==> config.mk <==
export PLATFORM = asap7
export DESIGN_NAME = led_shift_serializer
export DESIGN_NICKNAME = d
export VERILOG_FILES = /design/src/rtl/bound_flasher_pkg.sv /design/src/rtl/led_ser_tick.sv /design/src/rtl/led_shift_serializer.sv
export SDC_FILE = /design/constraint.sdc
export NUM_CORES = 1
export LEC_CHECK = 0
export BUFFER_PORTS_ARGS = -buffer_cell BUFx4_ASAP7_75t_R
export CAP_MARGIN = 0
export CORE_ASPECT_RATIO = 0.5
export CORE_MARGIN = 1
export CORE_UTILIZATION = 28
export CORNER = BC
export DETAILED_ROUTE_END_ITERATION = 10
export GPL_TIMING_DRIVEN = 0
export PLACE_DENSITY = 0.46
export SYNTH_ARGS = -nofsm -noshare
export SYNTH_HDL_FRONTEND = slang
export SYNTH_SLANG_ARGS = --single-unit
==> constraint.sdc <==
# times in ps, capacitances in fF
create_clock -name clk -period 320 [get_ports clk]
set_input_delay 32 -clock clk [delete_from_list [all_inputs] [get_ports clk]]
set_output_delay 32 -clock clk [all_outputs]
set_load 2 [all_outputs]
==> src/rtl/bound_flasher_pkg.sv <==
// Shared definitions for the bound_flasher LED path: the LED frame width used by
// both the pattern generator and the serializer, plus the serializer state codes.
package bound_flasher_pkg;

   // LED pattern width shared with bound_flasher
   localparam int LED_W = 16;

   // Serializer frame states
   localparam logic [1:0] ST_IDLE  = 2'd0;
   localparam logic [1:0] ST_SHIFT = 2'd1;
   localparam logic [1:0] ST_LATCH = 2'd2;

endpackage

==> src/rtl/led_ser_tick.sv <==
// CLK_DIV prescaler for the LED serializer. Emits a one-cycle tick every CLK_DIV
// enabled cycles; each tick marks the end of one sclk half-period. The count is
// restarted by reset or by a frame start so every frame has identical timing.
module led_ser_tick #(
   parameter int CLK_DIV = 4
) (
   input  logic clk,
   input  logic rst,
   input  logic clr_i,
   input  logic en_i,
   output logic tick_o
);

   localparam int            DW       = $clog2(CLK_DIV) + 1;
   localparam logic [DW-1:0] DIV_LAST = DW'(CLK_DIV - 1);

   logic [DW-1:0] div_cnt_q, div_cnt_d;

   // Next count: clear wins, otherwise advance and wrap at CLK_DIV-1 while enabled
   always_comb begin
      div_cnt_d = div_cnt_q;
      if (clr_i) begin
         div_cnt_d = '0;
      end else if (en_i) begin
         div_cnt_d = (div_cnt_q == DIV_LAST) ? '0 : div_cnt_q + DW'(1);
      end
   end

   // Prescaler register with synchronous reset
   always_ff @(posedge clk) begin
      if (rst) begin
         div_cnt_q <= '0;
      end else begin
         div_cnt_q <= div_cnt_d;
      end
   end

   assign tick_o = en_i & (div_cnt_q == DIV_LAST);

endmodule

==> src/rtl/led_shift_serializer.sv <==
// Serializes the parallel LED pattern into sclk/sdata/latch for a 74HC595-style
// shift-register chain. A frame goes out whenever the pattern differs from the last
// one sent (and once after reset). Changes arriving mid-frame are not queued; the
// compare simply re-runs on return to IDLE, so the newest value is always sent.
// Optional feature: define LED_SER_REFRESH_EN to periodically re-send the current
// pattern after REFRESH_PERIOD idle cycles.
module led_shift_serializer
   import bound_flasher_pkg::*;
#(
   parameter int WIDTH          = LED_W,
   parameter int CLK_DIV        = 4,
   parameter int MSB_FIRST      = 1,
   parameter int REFRESH_PERIOD = 1024
) (
   input  logic             clk,
   input  logic             rst,
   input  logic [WIDTH-1:0] led_in,
   output logic             sclk,
   output logic             sdata,
   output logic             latch,
   output logic             busy
);

   localparam int            BW       = $clog2(WIDTH) + 1;
   localparam logic [BW-1:0] LAST_BIT = BW'(WIDTH - 1);

   logic [1:0]       state_q,     state_d;
   logic [WIDTH-1:0] shadow_q,    shadow_d;
   logic [WIDTH-1:0] sreg_q,      sreg_d;
   logic [BW-1:0]    bit_cnt_q,   bit_cnt_d;
   logic             init_pend_q, init_pend_d;
   logic             ld_pend_q,   ld_pend_d;
   logic             sclk_q,      sclk_d;
   logic             sdata_q,     sdata_d;
   logic             latch_q,     latch_d;
   logic             busy_q,      busy_d;

   logic [WIDTH-1:0] ord_in;
   logic             start;
   logic             refresh_hit;
   logic             tick;
   logic             tick_clr;
   logic             tick_en;

   // Present led_in in transmit order so the shifter always sends bit 0 first
   always_comb begin
      ord_in = led_in;
      if (MSB_FIRST != 0) begin
         for (int i = 0; i < WIDTH; i++) begin
            ord_in[i] = led_in[WIDTH-1-i];
         end
      end
   end

`ifdef LED_SER_REFRESH_EN
   localparam int            RW       = $clog2(REFRESH_PERIOD + 1);
   localparam logic [RW-1:0] RF_LAST  = RW'(REFRESH_PERIOD - 1);

   logic [RW-1:0] idle_cnt_q, idle_cnt_d;

   assign refresh_hit = (idle_cnt_q == RF_LAST);

   // Idle counter: counts IDLE cycles without a frame start, cleared by every start
   always_comb begin
      idle_cnt_d = idle_cnt_q;
      if (state_q == ST_IDLE) begin
         idle_cnt_d = start ? '0 : idle_cnt_q + RW'(1);
      end
   end

   // Idle counter register
   always_ff @(posedge clk) begin
      if (rst) begin
         idle_cnt_q <= '0;
      end else begin
         idle_cnt_q <= idle_cnt_d;
      end
   end
`else
   // No periodic refresh; REFRESH_PERIOD has no effect in this build
   assign refresh_hit = 1'b0 && (REFRESH_PERIOD > 0);
`endif

   assign start = (state_q == ST_IDLE) &&
                  ((led_in != shadow_q) || init_pend_q || refresh_hit);

   // The prescaler is held during the one-cycle bit-0 load so the first sclk
   // rise lands CLK_DIV cycles after the first data bit is presented.
   assign tick_clr = start;
   assign tick_en  = ((state_q == ST_SHIFT) && !ld_pend_q) || (state_q == ST_LATCH);

   led_ser_tick #(
      .CLK_DIV (CLK_DIV)
   ) u_tick (
      .clk    (clk),
      .rst    (rst),
      .clr_i  (tick_clr),
      .en_i   (tick_en),
      .tick_o (tick)
   );

   // Frame sequencer: capture in IDLE, clock bits out in SHIFT, strobe in LATCH
   always_comb begin
      state_d     = state_q;
      shadow_d    = shadow_q;
      sreg_d      = sreg_q;
      bit_cnt_d   = bit_cnt_q;
      init_pend_d = init_pend_q;
      ld_pend_d   = ld_pend_q;
      sclk_d      = sclk_q;
      sdata_d     = sdata_q;
      latch_d     = latch_q;
      busy_d      = busy_q;
      case (state_q)
         ST_IDLE: begin
            if (start) begin
               shadow_d    = led_in;
               sreg_d      = ord_in;
               init_pend_d = 1'b0;
               busy_d      = 1'b1;
               bit_cnt_d   = '0;
               ld_pend_d   = 1'b1;
               state_d     = ST_SHIFT;
            end
         end
         ST_SHIFT: begin
            if (ld_pend_q) begin
               // Present bit 0 with sclk low
               sdata_d   = sreg_q[0];
               sreg_d    = sreg_q >> 1;
               sclk_d    = 1'b0;
               ld_pend_d = 1'b0;
            end else if (tick) begin
               if (!sclk_q) begin
                  sclk_d = 1'b1;
               end else begin
                  sclk_d = 1'b0;
                  if (bit_cnt_q == LAST_BIT) begin
                     // sdata keeps the last bit through the latch strobe
                     latch_d = 1'b1;
                     state_d = ST_LATCH;
                  end else begin
                     bit_cnt_d = bit_cnt_q + BW'(1);
                     sdata_d   = sreg_q[0];
                     sreg_d    = sreg_q >> 1;
                  end
               end
            end
         end
         ST_LATCH: begin
            if (tick) begin
               latch_d = 1'b0;
               busy_d  = 1'b0;
               sdata_d = 1'b0;
               state_d = ST_IDLE;
            end
         end
         default: begin
            state_d = ST_IDLE;
         end
      endcase
   end

   // Sequencer registers; reset aborts any frame without emitting a latch
   always_ff @(posedge clk) begin
      if (rst) begin
         state_q     <= ST_IDLE;
         shadow_q    <= '0;
         sreg_q      <= '0;
         bit_cnt_q   <= '0;
         init_pend_q <= 1'b1;
         ld_pend_q   <= 1'b0;
         sclk_q      <= 1'b0;
         sdata_q     <= 1'b0;
         latch_q     <= 1'b0;
         busy_q      <= 1'b0;
      end else begin
         state_q     <= state_d;
         shadow_q    <= shadow_d;
         sreg_q      <= sreg_d;
         bit_cnt_q   <= bit_cnt_d;
         init_pend_q <= init_pend_d;
         ld_pend_q   <= ld_pend_d;
         sclk_q      <= sclk_d;
         sdata_q     <= sdata_d;
         latch_q     <= latch_d;
         busy_q      <= busy_d;
      end
   end

   assign sclk  = sclk_q;
   assign sdata = sdata_q;
   assign latch = latch_q;
   assign busy  = busy_q;

endmodule
# After elaboration in Yosys (flattened, before gate mapping)
# Cells that the tools add are included.
[word_totals] register_bits=48 output_inout_bits=4 elab_cells=86
[op_classes] eq_ne=15 reduce_logical=20 bitwise_logic=1 mux=37 add_sub_neg=2
[op_table] operator="two-way mux 16 bit" n=5
[op_table] operator="one-hot mux 16 bit (2 select lines)" n=1
[op_table] operator="two-way mux 5 bit" n=5
[op_table] operator="AND reduction 6 bit" n=3
[op_table] operator="!= test 16 bit" n=1
[op_table] operator="two-way mux 1 bit" n=13
[op_table] operator="two-way mux 2 bit" n=6
[op_table] operator="!= test 2 bit (second input constant)" n=6
[op_table] operator="one-hot mux 5 bit (2 select lines)" n=1
[op_table] operator="AND reduction 5 bit" n=2
[op_table] operator="!= test 3 bit (second input constant)" n=3
[op_table] operator="one-hot mux 1 bit (2 select lines)" n=4
[op_table] operator="nonzero test 2 bit" n=4
[op_table] operator="one-hot mux 2 bit (3 select lines)" n=1
[op_table] operator="AND reduction 2 bit" n=3
[op_table] operator="adder 5 x 1 -> 5 bit (second input constant)" n=1
[op_table] operator="equality test 5 x 4 -> 1 bit (second input constant)" n=1
[op_table] operator="adder 3 x 1 -> 3 bit (second input constant)" n=1
[op_table] operator="equality test 3 x 2 -> 1 bit (second input constant)" n=1
[op_table] operator="two-way mux 3 bit" n=1
[op_table] operator="AND reduction 3 bit" n=1
[op_table] operator="equality test 2 x 1 -> 1 bit (second input constant)" n=1
[op_table] operator="equality test 2 bit (second input constant)" n=1
[op_table] operator="logical AND 1 bit" n=2
[op_table] operator="6 further kinds" n=7

# Depth between registers and ports, before layout
# Gate-level depths: netlist of run 1.
[logic_depth] word_depth=7 mapped_depth=9 ltp_nobuf=6

# By module
# A second synthesis of run 1 with hierarchy kept.
[hier_totals] cells_unflattened=283 area_unflattened_um2=37.019
[modules_own_cells] module="led_shift_serializer" cells_each=270 area_each_um2=35.196 n_inst=1
[modules_own_cells] module="led_ser_tick" cells_each=13 area_each_um2=1.822 n_inst=1

# Least setup slack after synthesis of run 1
# OpenSTA, ideal clock, no wires.
[synth_timing] kind="flip-flop to flip-flop" startpoint="register shadow_q[10]" endpoint="register sreg_q[13]" required_time_ps=309.9 setup_slack_ps=99.2 arrival_ps=210.7 stages_incl_launch_ff=9 path_buffers=2 setup_ps=10.1 cell_sequence="DFFHQNx1 OA21x2 OA211x2 AND5x1 AO32x1 BUFx6f BUFx12f OR4x1 OA211x2"
[synth_via] elab_chain_len=5
[synth_lines] element="from (decl)" line="led_shift_serializer.sv:28" text="logic [WIDTH-1:0] shadow_q, shadow_d;"
[synth_lines] element="from (signal assigned)" line="led_shift_serializer.sv:179" text="shadow_q <= shadow_d;"
[synth_lines] element="!= test 16 bit" line="led_shift_serializer.sv:85" text="((led_in != shadow_q) || init_pend_q || refresh_hit);"
[synth_lines] element="logical OR 1 bit" line="led_shift_serializer.sv:85"
[synth_lines] element="logical AND 1 bit" line="led_shift_serializer.sv:84" text="assign start = (state_q == ST_IDLE) &&"
[synth_lines] element="!= test 2 bit (no line)"
[synth_lines] element="AND reduction 5 bit (no line)"
[synth_lines] element="to (signal assigned)" line="led_shift_serializer.sv:180" text="sreg_q <= sreg_d;"
[synth_lines] element="to (decl)" line="led_shift_serializer.sv:29" text="logic [WIDTH-1:0] sreg_q, sreg_d;"
# Every way passes these cells.
# A chain may end at the register's enable or synchronous reset.

# Worst setup path in the final report of run 1
[layout_timing] startpoint="register shadow_q[9]" endpoint="register sreg_q[6]"
# Same word-level chain as after synthesis.

==> impl_metrics.json, run 1 <==
{
  "power_w": 0.000543,
  "port_buffers": 20,
  "syn_nets": 309,
  "post-cts-setup-buffers": 0,
  "clock-sinks": 48,
  "critPathCaptureType": "flop",
  "syn_avg_cell_area_sq_um": 0.130,
  "synth_seq_area_share_pct": 37.0,
  "hold_buffers": 0,
  "yosys_warnings": 1,
  "drive_gt1_share_pct": 38.9,
  "drtAntennaViolNets": 0,
  "worstPathRequired_ps": 364,
  "cts_tree": "done",
  "hold_viol": 0,
  "grt_pass1_vias": 2562,
  "overflow": 0,
  "async_flop_share_pct": 0,
  "cts_max_path_buffers": 2,
  "start_util_pct": 28.5,
  "wl_m2_um": 384,
  "via_per_inst": 7.10,
  "ctsResizeCount": 0,
  "multi_input_area_sq_um": 20.1,
  "max_freq_mhz": 4300,
  "die-height_um": 10.2,
  "final_cell_mix": "48 x DFFHQNx1, 44 x OA211x2, 35 x NAND2x1",
  "startpoint_type": "flop",
  "placed_cell_area_sq_um": 41.6,
  "max_cap_violations": 0,
  "slew_violations": 0,
  "gp_congestion": 0.536,
  "fin_setup_tns_ps": 0,
  "synthToLayoutAreaGrowth_pct": 12.9,
  "min_period_ps": 233,
  "hpwl_um": 622,
  "path_class": "flop to flop",
  "vias": 2690,
  "m3_length_um": 373,
  "worst_pin_slew_ps": 45.9,
  "netlist_area_sq_um": 37.8,
  "fp.dieW_um": 18.4,
  "instances_no_fill": 379,
  "wl_per_cell_um": 2.19,
  "ys_types": 37,
  "power_density_nw_per_um2": 12700,
  "ir_worst_vdd_mv": 2.28,
  "drc_errors": 0,
  "cts_max_level": 2,
  "register_area_sq_um": 14.0,
  "numCtsBuffers": 5,
  "synthCells": 291,
  "core-area_sq_um": 133,
  "layout_commonest_cell": "DFFHQNx1",
  "antenna-diode-count": 0,
  "fillCellCount": 633,
  "nNetsFinal": 336,
  "finClkSkew_ps": 2.88,
  "ys_ff_latch": 48,
  "slew_headroom_pct": 85.7,
  "wl_m4_um": 52,
  "setup_slack_ps": 87.2,
  "clk_pin_slew_ps": 21,
  "grt_max_degree": 15,
  "grt_pass1_wl_um": 1320,
  "rsz0062_at_grt": "no",
  "setup_viol": 0,
  "status": "finished clean",
  "io_pins": 22,
  "clock-root-buffer": "BUFx4",
  "drtPass1Iterations": 4,
  "ys.flop_type": "DFFHQNx1",
  "wirelength_um": 829,
  "fp-row-count": 30,
  "p_leak_nw": 27.3,
  "min_path_type": "input port to flop",
  "placed_cells": 371,
  "final_cell_area_sq_um": 42.7,
  "drt_iter0_drc": 84,
  "fin_crit_sh_pct": 72.7,
  "grt_util_all_layers_pct": 5.65,
  "dpl_worst_slack_ps": 78.2,
  "die_area_sq_um": 188,
  "cp_max_fo": 10,
  "crit_arrival_ps": 276,
  "clock_latency_ps": 44
}
## per-layer routing
layer	GRT usage (%)	up-vias	part of all wire [%]
M4	1.85	17	6.3
M6	0	0	0
M5	1.48	0	2.2
M1	-	1067	-
M3	10.7	98	45
M7	0	-	0
M2	13.4	1508	46
## worst paths after layout
path                                             to                 from  cells after the start  slack (ps)
worst max-delay path                      sreg_q[6]          shadow_q[9]                      8          87
worst min-delay path                           busy                  rst                      2           3
worst max register to register            sreg_q[6]          shadow_q[9]                      8          87
worst min register to register  u_tick.div_cnt_q[2]  u_tick.div_cnt_q[2]                      2          44
## synthesized netlist by cell type, types with 4 or more instances
cell type | number | area share (%)
AND2x2 | 8 | 1.9
OA21x2 | 6 | 1.6
OAI21x1 | 9 | 2.8
OR3x1 | 9 | 2.1
XOR2x2 | 6 | 2.5
AO21x1 | 20 | 4.6
OR4x1 | 4 | 1.1
XOR2x1 | 4 | 1.9
OA211x2 | 44 | 14
BUFx3 | 4 | 0.93
AND3x1 | 11 | 2.5
AOI21x1 | 5 | 1.5
AND4x1 | 7 | 1.9
BUFx2 | 13 | 2.5
NAND2x1 | 35 | 8.1
INVx1 | 32 | 3.7
DFFHQNx1 | 48 | 37
## where the power goes
group	total, W	internal (W)	switching (W)
combinational	0.000119	0.0000644	0.0000547
clock	0.000165	0.0000872	0.0000778
sequential	0.000259	0.000246	0.0000131
total	0.000543	0.000397	0.000146
## sequential cells by signal (all words and copies together), names as in the netlist
name and flops:
bit_cnt_q 5, busy 1, init_pend_q 1, latch 1
ld_pend_q 1, sclk 1, sdata 1, shadow_q 16
sreg_q 16, state_q 2, u_tick.div_cnt_q 3
## through the flow
stage / hold WS [ps] / util (%)
after floorplan: 36.8 / -
after global placement: 43.0 / 31.4
after detailed placement: 43.5 / 31.4
after CTS: 2.70 / 32.2
after global routing: 2.38 / 32.2
final: 3.17 / 32.2
## worst max-delay path, stage by stage (launching register included)
cell      delay [ps]
DFFHQNx1          45
OA22x2            23
OA211x2           27
AND3x1            22
AO32x1            29
BUFx6f            17
BUFx12f           15
OR4x1             26
OA211x2           26
## area by class of cell
cell class                 instances  area share, %
inverter                          33           3.41
timing repair buffer              20           4.78
multi-input combinational        187           47.0
tap                               60           4.10
clock buffer                       8           2.56
sequential                        48           32.8
buffer                            23           5.36
## kinds of logic after synthesis
group	Yosys count	synth area share, %
compound gates	92	27.4
xor+xnor	11	4.82
buf+inv	56	9.91
flops	48	37.0
simple gates	84	20.9
Power figures use the tool's default switching activity.
==> inputs of run 2 (changes only) <==
Clock period 320 ps to 240 ps, I/O delays scaled along.
==> run 2 against run 1 <==
Compared with the run above:
- setup slack worse by 80 ps
- cell area up 0.17%
- hold slack worse by 0.84 ps
- critical endpoint unchanged
- largest cell class unchanged
- clock-buffer cell count unchanged
- combinational power up 34%
- utilization up 0.055 points
==> impl_metrics.json, run 2 (synthesized netlist as in run 1, its figures left out) <==
{
  "status": "finished clean",
  "drtPass1Iterations": 3,
  "layout_commonest_cell": "DFFHQNx1",
  "p_clk_share_pct": 30.4,
  "comb_power_share_pct": 22.0,
  "grt_util_all_layers_pct": 5.65,
  "cts_tree": "done",
  "start_util_pct": 28.5,
  "gp_congestion": 0.536,
  "overflow": 0,
  "crit_arrival_ps": 276,
  "port_buffers": 20,
  "synthToLayoutAreaGrowth_pct": 13.1,
  "rsz0062_at_grt": "no",
  "startpoint_type": "flop",
  "antenna-diode-count": 0,
  "clock-root-buffer": "BUFx4",
  "core-area_sq_um": 133,
  "max_cap_violations": 0,
  "grt_pass1_vias": 2568,
  "reg_top3": "shadow_q (16), sreg_q (16), bit_cnt_q (5)",
  "wirelength_um": 831,
  "die_area_sq_um": 188,
  "finClkSkew_ps": 2.96,
  "cts_max_level": 2,
  "critPathCaptureType": "flop",
  "min_path_type": "input port to flop",
  "final_cell_mix": "48 x DFFHQNx1, 44 x OA211x2, 35 x NAND2x1",
  "routed.top_layer": "M5",
  "setup_slack_ps": 6.95,
  "drc_errors": 0,
  "worstPathRequired_ps": 283,
  "cts_max_path_buffers": 2,
  "fillCellCount": 635,
  "grt_max_degree": 15,
  "power_density_nw_per_um2": 16900,
  "wl_per_cell_um": 2.19,
  "ir_worst_vdd_mv": 3.05,
  "fin_crit_sh_pct": 97.1,
  "via_per_inst": 7.05,
  "drtAntennaViolNets": 0,
  "nNetsFinal": 337,
  "clock_latency_ps": 44,
  "path_class": "flop to flop",
  "fin_setup_tns_ps": 0,
  "clock-sinks": 48,
  "slew_headroom_pct": 85.6,
  "p_sw_share_pct": 26.8,
  "worst_pin_slew_ps": 46.1,
  "cp_max_fo": 10,
  "io_pins": 22,
  "min_period_ps": 233,
  "drive_gt1_share_pct": 39.1,
  "fp.dieW_um": 18.4,
  "wl_m4_um": 49,
  "vias": 2680,
  "drt_iter0_drc": 72,
  "fp-row-count": 30,
  "numCtsBuffers": 5,
  "p_leak_nw": 27.4,
  "p_int_w": 0.000530,
  "p_seq_share_pct": 47.7,
  "clk_pin_slew_ps": 21,
  "slew_violations": 0,
  "hold_viol": 0,
  "m3_length_um": 378,
  "die-height_um": 10.2,
  "grt_pass1_wl_um": 1320,
  "switching_power_w": 0.000194,
  "hpwl_um": 622,
  "wl_m2_um": 384,
  "dpl_worst_slack_ps": 4.13,
  "setup_viol": 0,
  "holdWs_ps": 2.33,
  "max_freq_mhz": 4290
}
-- run 2: per-layer routing --
layer	up-vias	track usage, %
M2	1498	13.3
M3	96	10.7
M6	0	0
M7	-	0
M5	0	1.48
M4	17	1.87
M1	1069	-
-- run 2: path summary, 6_finish.rpt --
check / end / cells past startpoint / slack, ps / start
max: sreg_q[6] / 8 / 7 / shadow_q[9]
min: sreg_q[15] / 3 / 2 / led_in[0]
max reg2reg: sreg_q[6] / 8 / 7 / shadow_q[9]
min reg2reg: u_tick.div_cnt_q[2] / 2 / 44 / u_tick.div_cnt_q[2]
-- run 2: cell type report --
class / instances / area [sq um] / share of cell area (%)
multi-input combinational: 187 / 20.1 / 46.9
tap: 60 / 1.75 / 4.09
inverter: 33 / 1.46 / 3.41
sequential: 48 / 14.0 / 32.7
clock buffer: 8 / 1.09 / 2.56
timing repair buffer: 21 / 2.11 / 4.94
buffer: 23 / 2.29 / 5.35
-- run 2: power groups by stage --
stage | logic, W | clock network (W) | registers (W)
floorplan | 0.000130 | 0 | 0.000355
global placement | 0.000158 | 0 | 0.000356
detailed placement | 0.000159 | 0 | 0.000357
CTS | 0.000160 | 0.000224 | 0.000345
global route | 0.000167 | 0.000233 | 0.000346
finish | 0.000159 | 0.000220 | 0.000345
-- run 2: through the flow --
stage	std cells	cell area (sq um)	utilization, %	total power, W
2_1_floorplan	291	37.8	-	0.000484
3_3_place_gp	371	41.6	31.4	0.000515
3_5_place_dp	371	41.6	31.4	0.000516
4_1_cts	380	42.8	32.3	0.000729
5_1_grt	380	42.8	32.3	0.000746
6_report	380	42.8	32.3	0.000724
-- run 2: critical path, cell delays in order, from the launching register on --
cell	delay, ps
DFFHQNx1	45
OA22x2	23
OA211x2	27
AND3x1	22
AO32x1	29
BUFx6f	18
BUFx12f	15
OR4x1	26
OA211x2	26
-- run 2: repair_timing --
action                                 in CTS  in global routing
endpoints found under the hold margin       4                  0
setup endpoints to repair                   0                  0
hold buffers                                1                  0
setup buffers                               0                  0
gates resized for setup                     0                  0
==> inputs of run 3 (changes only) <==
Settings changed: CTS_CLUSTER_DIAMETER set to 25, RECOVER_POWER set to 25.
==> run 3 against run 2 <==
Compared with the run above:
- utilization fell by 0.13 points
- hold slack got worse by 0.087 ps
- global-route usage did not move
==> impl_metrics.json, run 3 (synthesized netlist as in run 1, its figures left out) <==
{
  "slew_violations": 0,
  "critPathMaxStageDelay_ps": 45,
  "fp.dieW_um": 18.4,
  "crit_family": "compound AO/OA/AOI/OAI gates",
  "clock-sinks": 48,
  "status": "finished clean",
  "worst_pin_slew_ps": 45.6,
  "wl_m4_um": 48,
  "crit_arrival_ps": 277,
  "path_common_cell": "OA211x2",
  "startpoint_type": "flop",
  "finClkSkew_ps": 3.82,
  "io_pins": 22,
  "comb_power_share_pct": 21.8,
  "cts_tree": "done",
  "worstPathRequired_ps": 284,
  "clock-root-buffer": "BUFx4",
  "cts_max_level": 2,
  "p_sw_share_pct": 26.9,
  "wl_per_cell_um": 2.19,
  "critPathBufInv": 2,
  "drc_errors": 0,
  "drtPass1Iterations": 3,
  "ir_worst_vdd_mv": 3.05,
  "clock_latency_ps": 45,
  "switching_power_w": 0.000194,
  "fin_setup_tns_ps": 0,
  "fin_crit_sh_pct": 97.0,
  "max_freq_mhz": 4290,
  "wirelength_um": 834,
  "synthToLayoutAreaGrowth_pct": 12.6,
  "routed.top_layer": "M5",
  "core-area_sq_um": 133,
  "wl_m2_um": 387,
  "min_period_ps": 233,
  "instances_no_fill": 380,
  "hpwl_um": 622,
  "cp_max_fo": 10,
  "drt_iter0_drc": 72,
  "grt_util_all_layers_pct": 5.65,
  "layout_commonest_cell": "DFFHQNx1",
  "nNetsFinal": 337,
  "p_clk_share_pct": 30.5,
  "drive_gt1_share_pct": 39.1,
  "via_per_inst": 7.04,
  "vias": 2674,
  "power_w": 0.000722,
  "slew_headroom_pct": 85.7,
  "power_density_nw_per_um2": 17000,
  "setup_viol": 0,
  "antenna-diode-count": 0,
  "p_int_w": 0.000528,
  "drtAntennaViolNets": 0,
  "grt_pass1_wl_um": 1320,
  "m3_length_um": 380,
  "numCtsBuffers": 5,
  "crit_path_top_delay_cell": "DFFHQNx1",
  "path_class": "flop to flop",
  "port_buffers": 20,
  "reg_top3": "shadow_q (16), sreg_q (16), bit_cnt_q (5)",
  "p_seq_share_pct": 47.8,
  "overflow": 0,
  "clk_pin_slew_ps": 22,
  "dpl_worst_slack_ps": 4.13,
  "cp_cell_sequence": "OA22x2 -> OA211x2 -> AND3x1 -> AO32x1 -> BUFx6f -> BUFx12f -> OR4x1 -> OA211x2",
  "die_area_sq_um": 188,
  "final_cell_mix": "48 x DFFHQNx1, 44 x OA211x2, 35 x NAND2x1",
  "min_path_type": "input port to flop",
  "grt_pass1_vias": 2568,
  "cts_max_path_buffers": 2,
  "placed_cells": 371,
  "rsz0062_at_grt": "no",
  "ctsResizeCount": 0,
  "hold_viol": 0,
  "p_leak_nw": 27.1,
  "grt_max_degree": 15,
  "fp-row-count": 30,
  "start_util_pct": 28.5,
  "setup_slack_ps": 7.13,
  "critPathCaptureType": "flop",
  "die-height_um": 10.2,
  "fillCellCount": 638,
  "max_cap_violations": 0,
  "gp_congestion": 0.536
}
-- run 3: cell types whose count changed in the layout (fill, tap and decap cells not counted) --
cell	before	now
BUFx2	14	16
BUFx6f	3	2
BUFx8	1	0
-- run 3: path summary, 6_finish.rpt --
| kind | startpoint | slack [ps] | depth (start not counted) | end |
|---|---|---|---|---|
| worst min-delay path | led_in[0] | 2 | 3 | sreg_q[15] |
| worst max-delay path | shadow_q[9] | 7 | 8 | sreg_q[6] |
| worst max register to register | shadow_q[9] | 7 | 8 | sreg_q[6] |
| worst min register to register | u_tick.div_cnt_q[2] | 45 | 2 | u_tick.div_cnt_q[2] |
-- run 3: tightest hold or removal path: stages --
cell and delay (ps):
BUFx4 18, NAND2x1 11, OAI22x1 7
-- run 3: layer usage --
metal,vias to the layer above,track usage (%)
M3,88,10.7
M5,0,1.48
M2,1500,13.3
M1,1069,-
M7,-,0
M4,17,1.87
M6,0,0
-- run 3: final cells by class --
type | instances | area (sq um) | area share, %
flip-flops and latches | 48 | 14.0 | 32.9
multi-input cells | 187 | 20.1 | 47.1
well taps | 60 | 1.75 | 4.11
plain buffers | 23 | 2.11 | 4.96
repair buffers | 21 | 2.11 | 4.96
inverters | 33 | 1.46 | 3.42
clock buffers | 8 | 1.09 | 2.57
-- run 3: per-stage QoR --
step	hold slack (ps)	util [%]	instance area, sq um
final	2.24	32.1	42.6
after global routing	2.36	32.1	42.6
after CTS	1.47	32.3	42.8
after detailed placement	43.5	31.4	41.6
after global placement	43.0	31.4	41.6
after floorplan	28.8	-	37.8
-- run 3: power groups by stage --
stage                     Sequential, W  Combinational, W  Clock [W]
after floorplan                0.000355          0.000130          0
after global placement         0.000356          0.000158          0
after detailed placement       0.000357          0.000159          0
after CTS                      0.000345          0.000160   0.000224
after global routing           0.000346          0.000165   0.000233
final                          0.000345          0.000157   0.000220
-- run 3: timing repair --
item / in CTS / in global routing
hold endpoints to repair: 4 / 0
hold buffers: 1 / 0
setup buffers: 0 / 0
setup endpoints to repair: 0 / 0
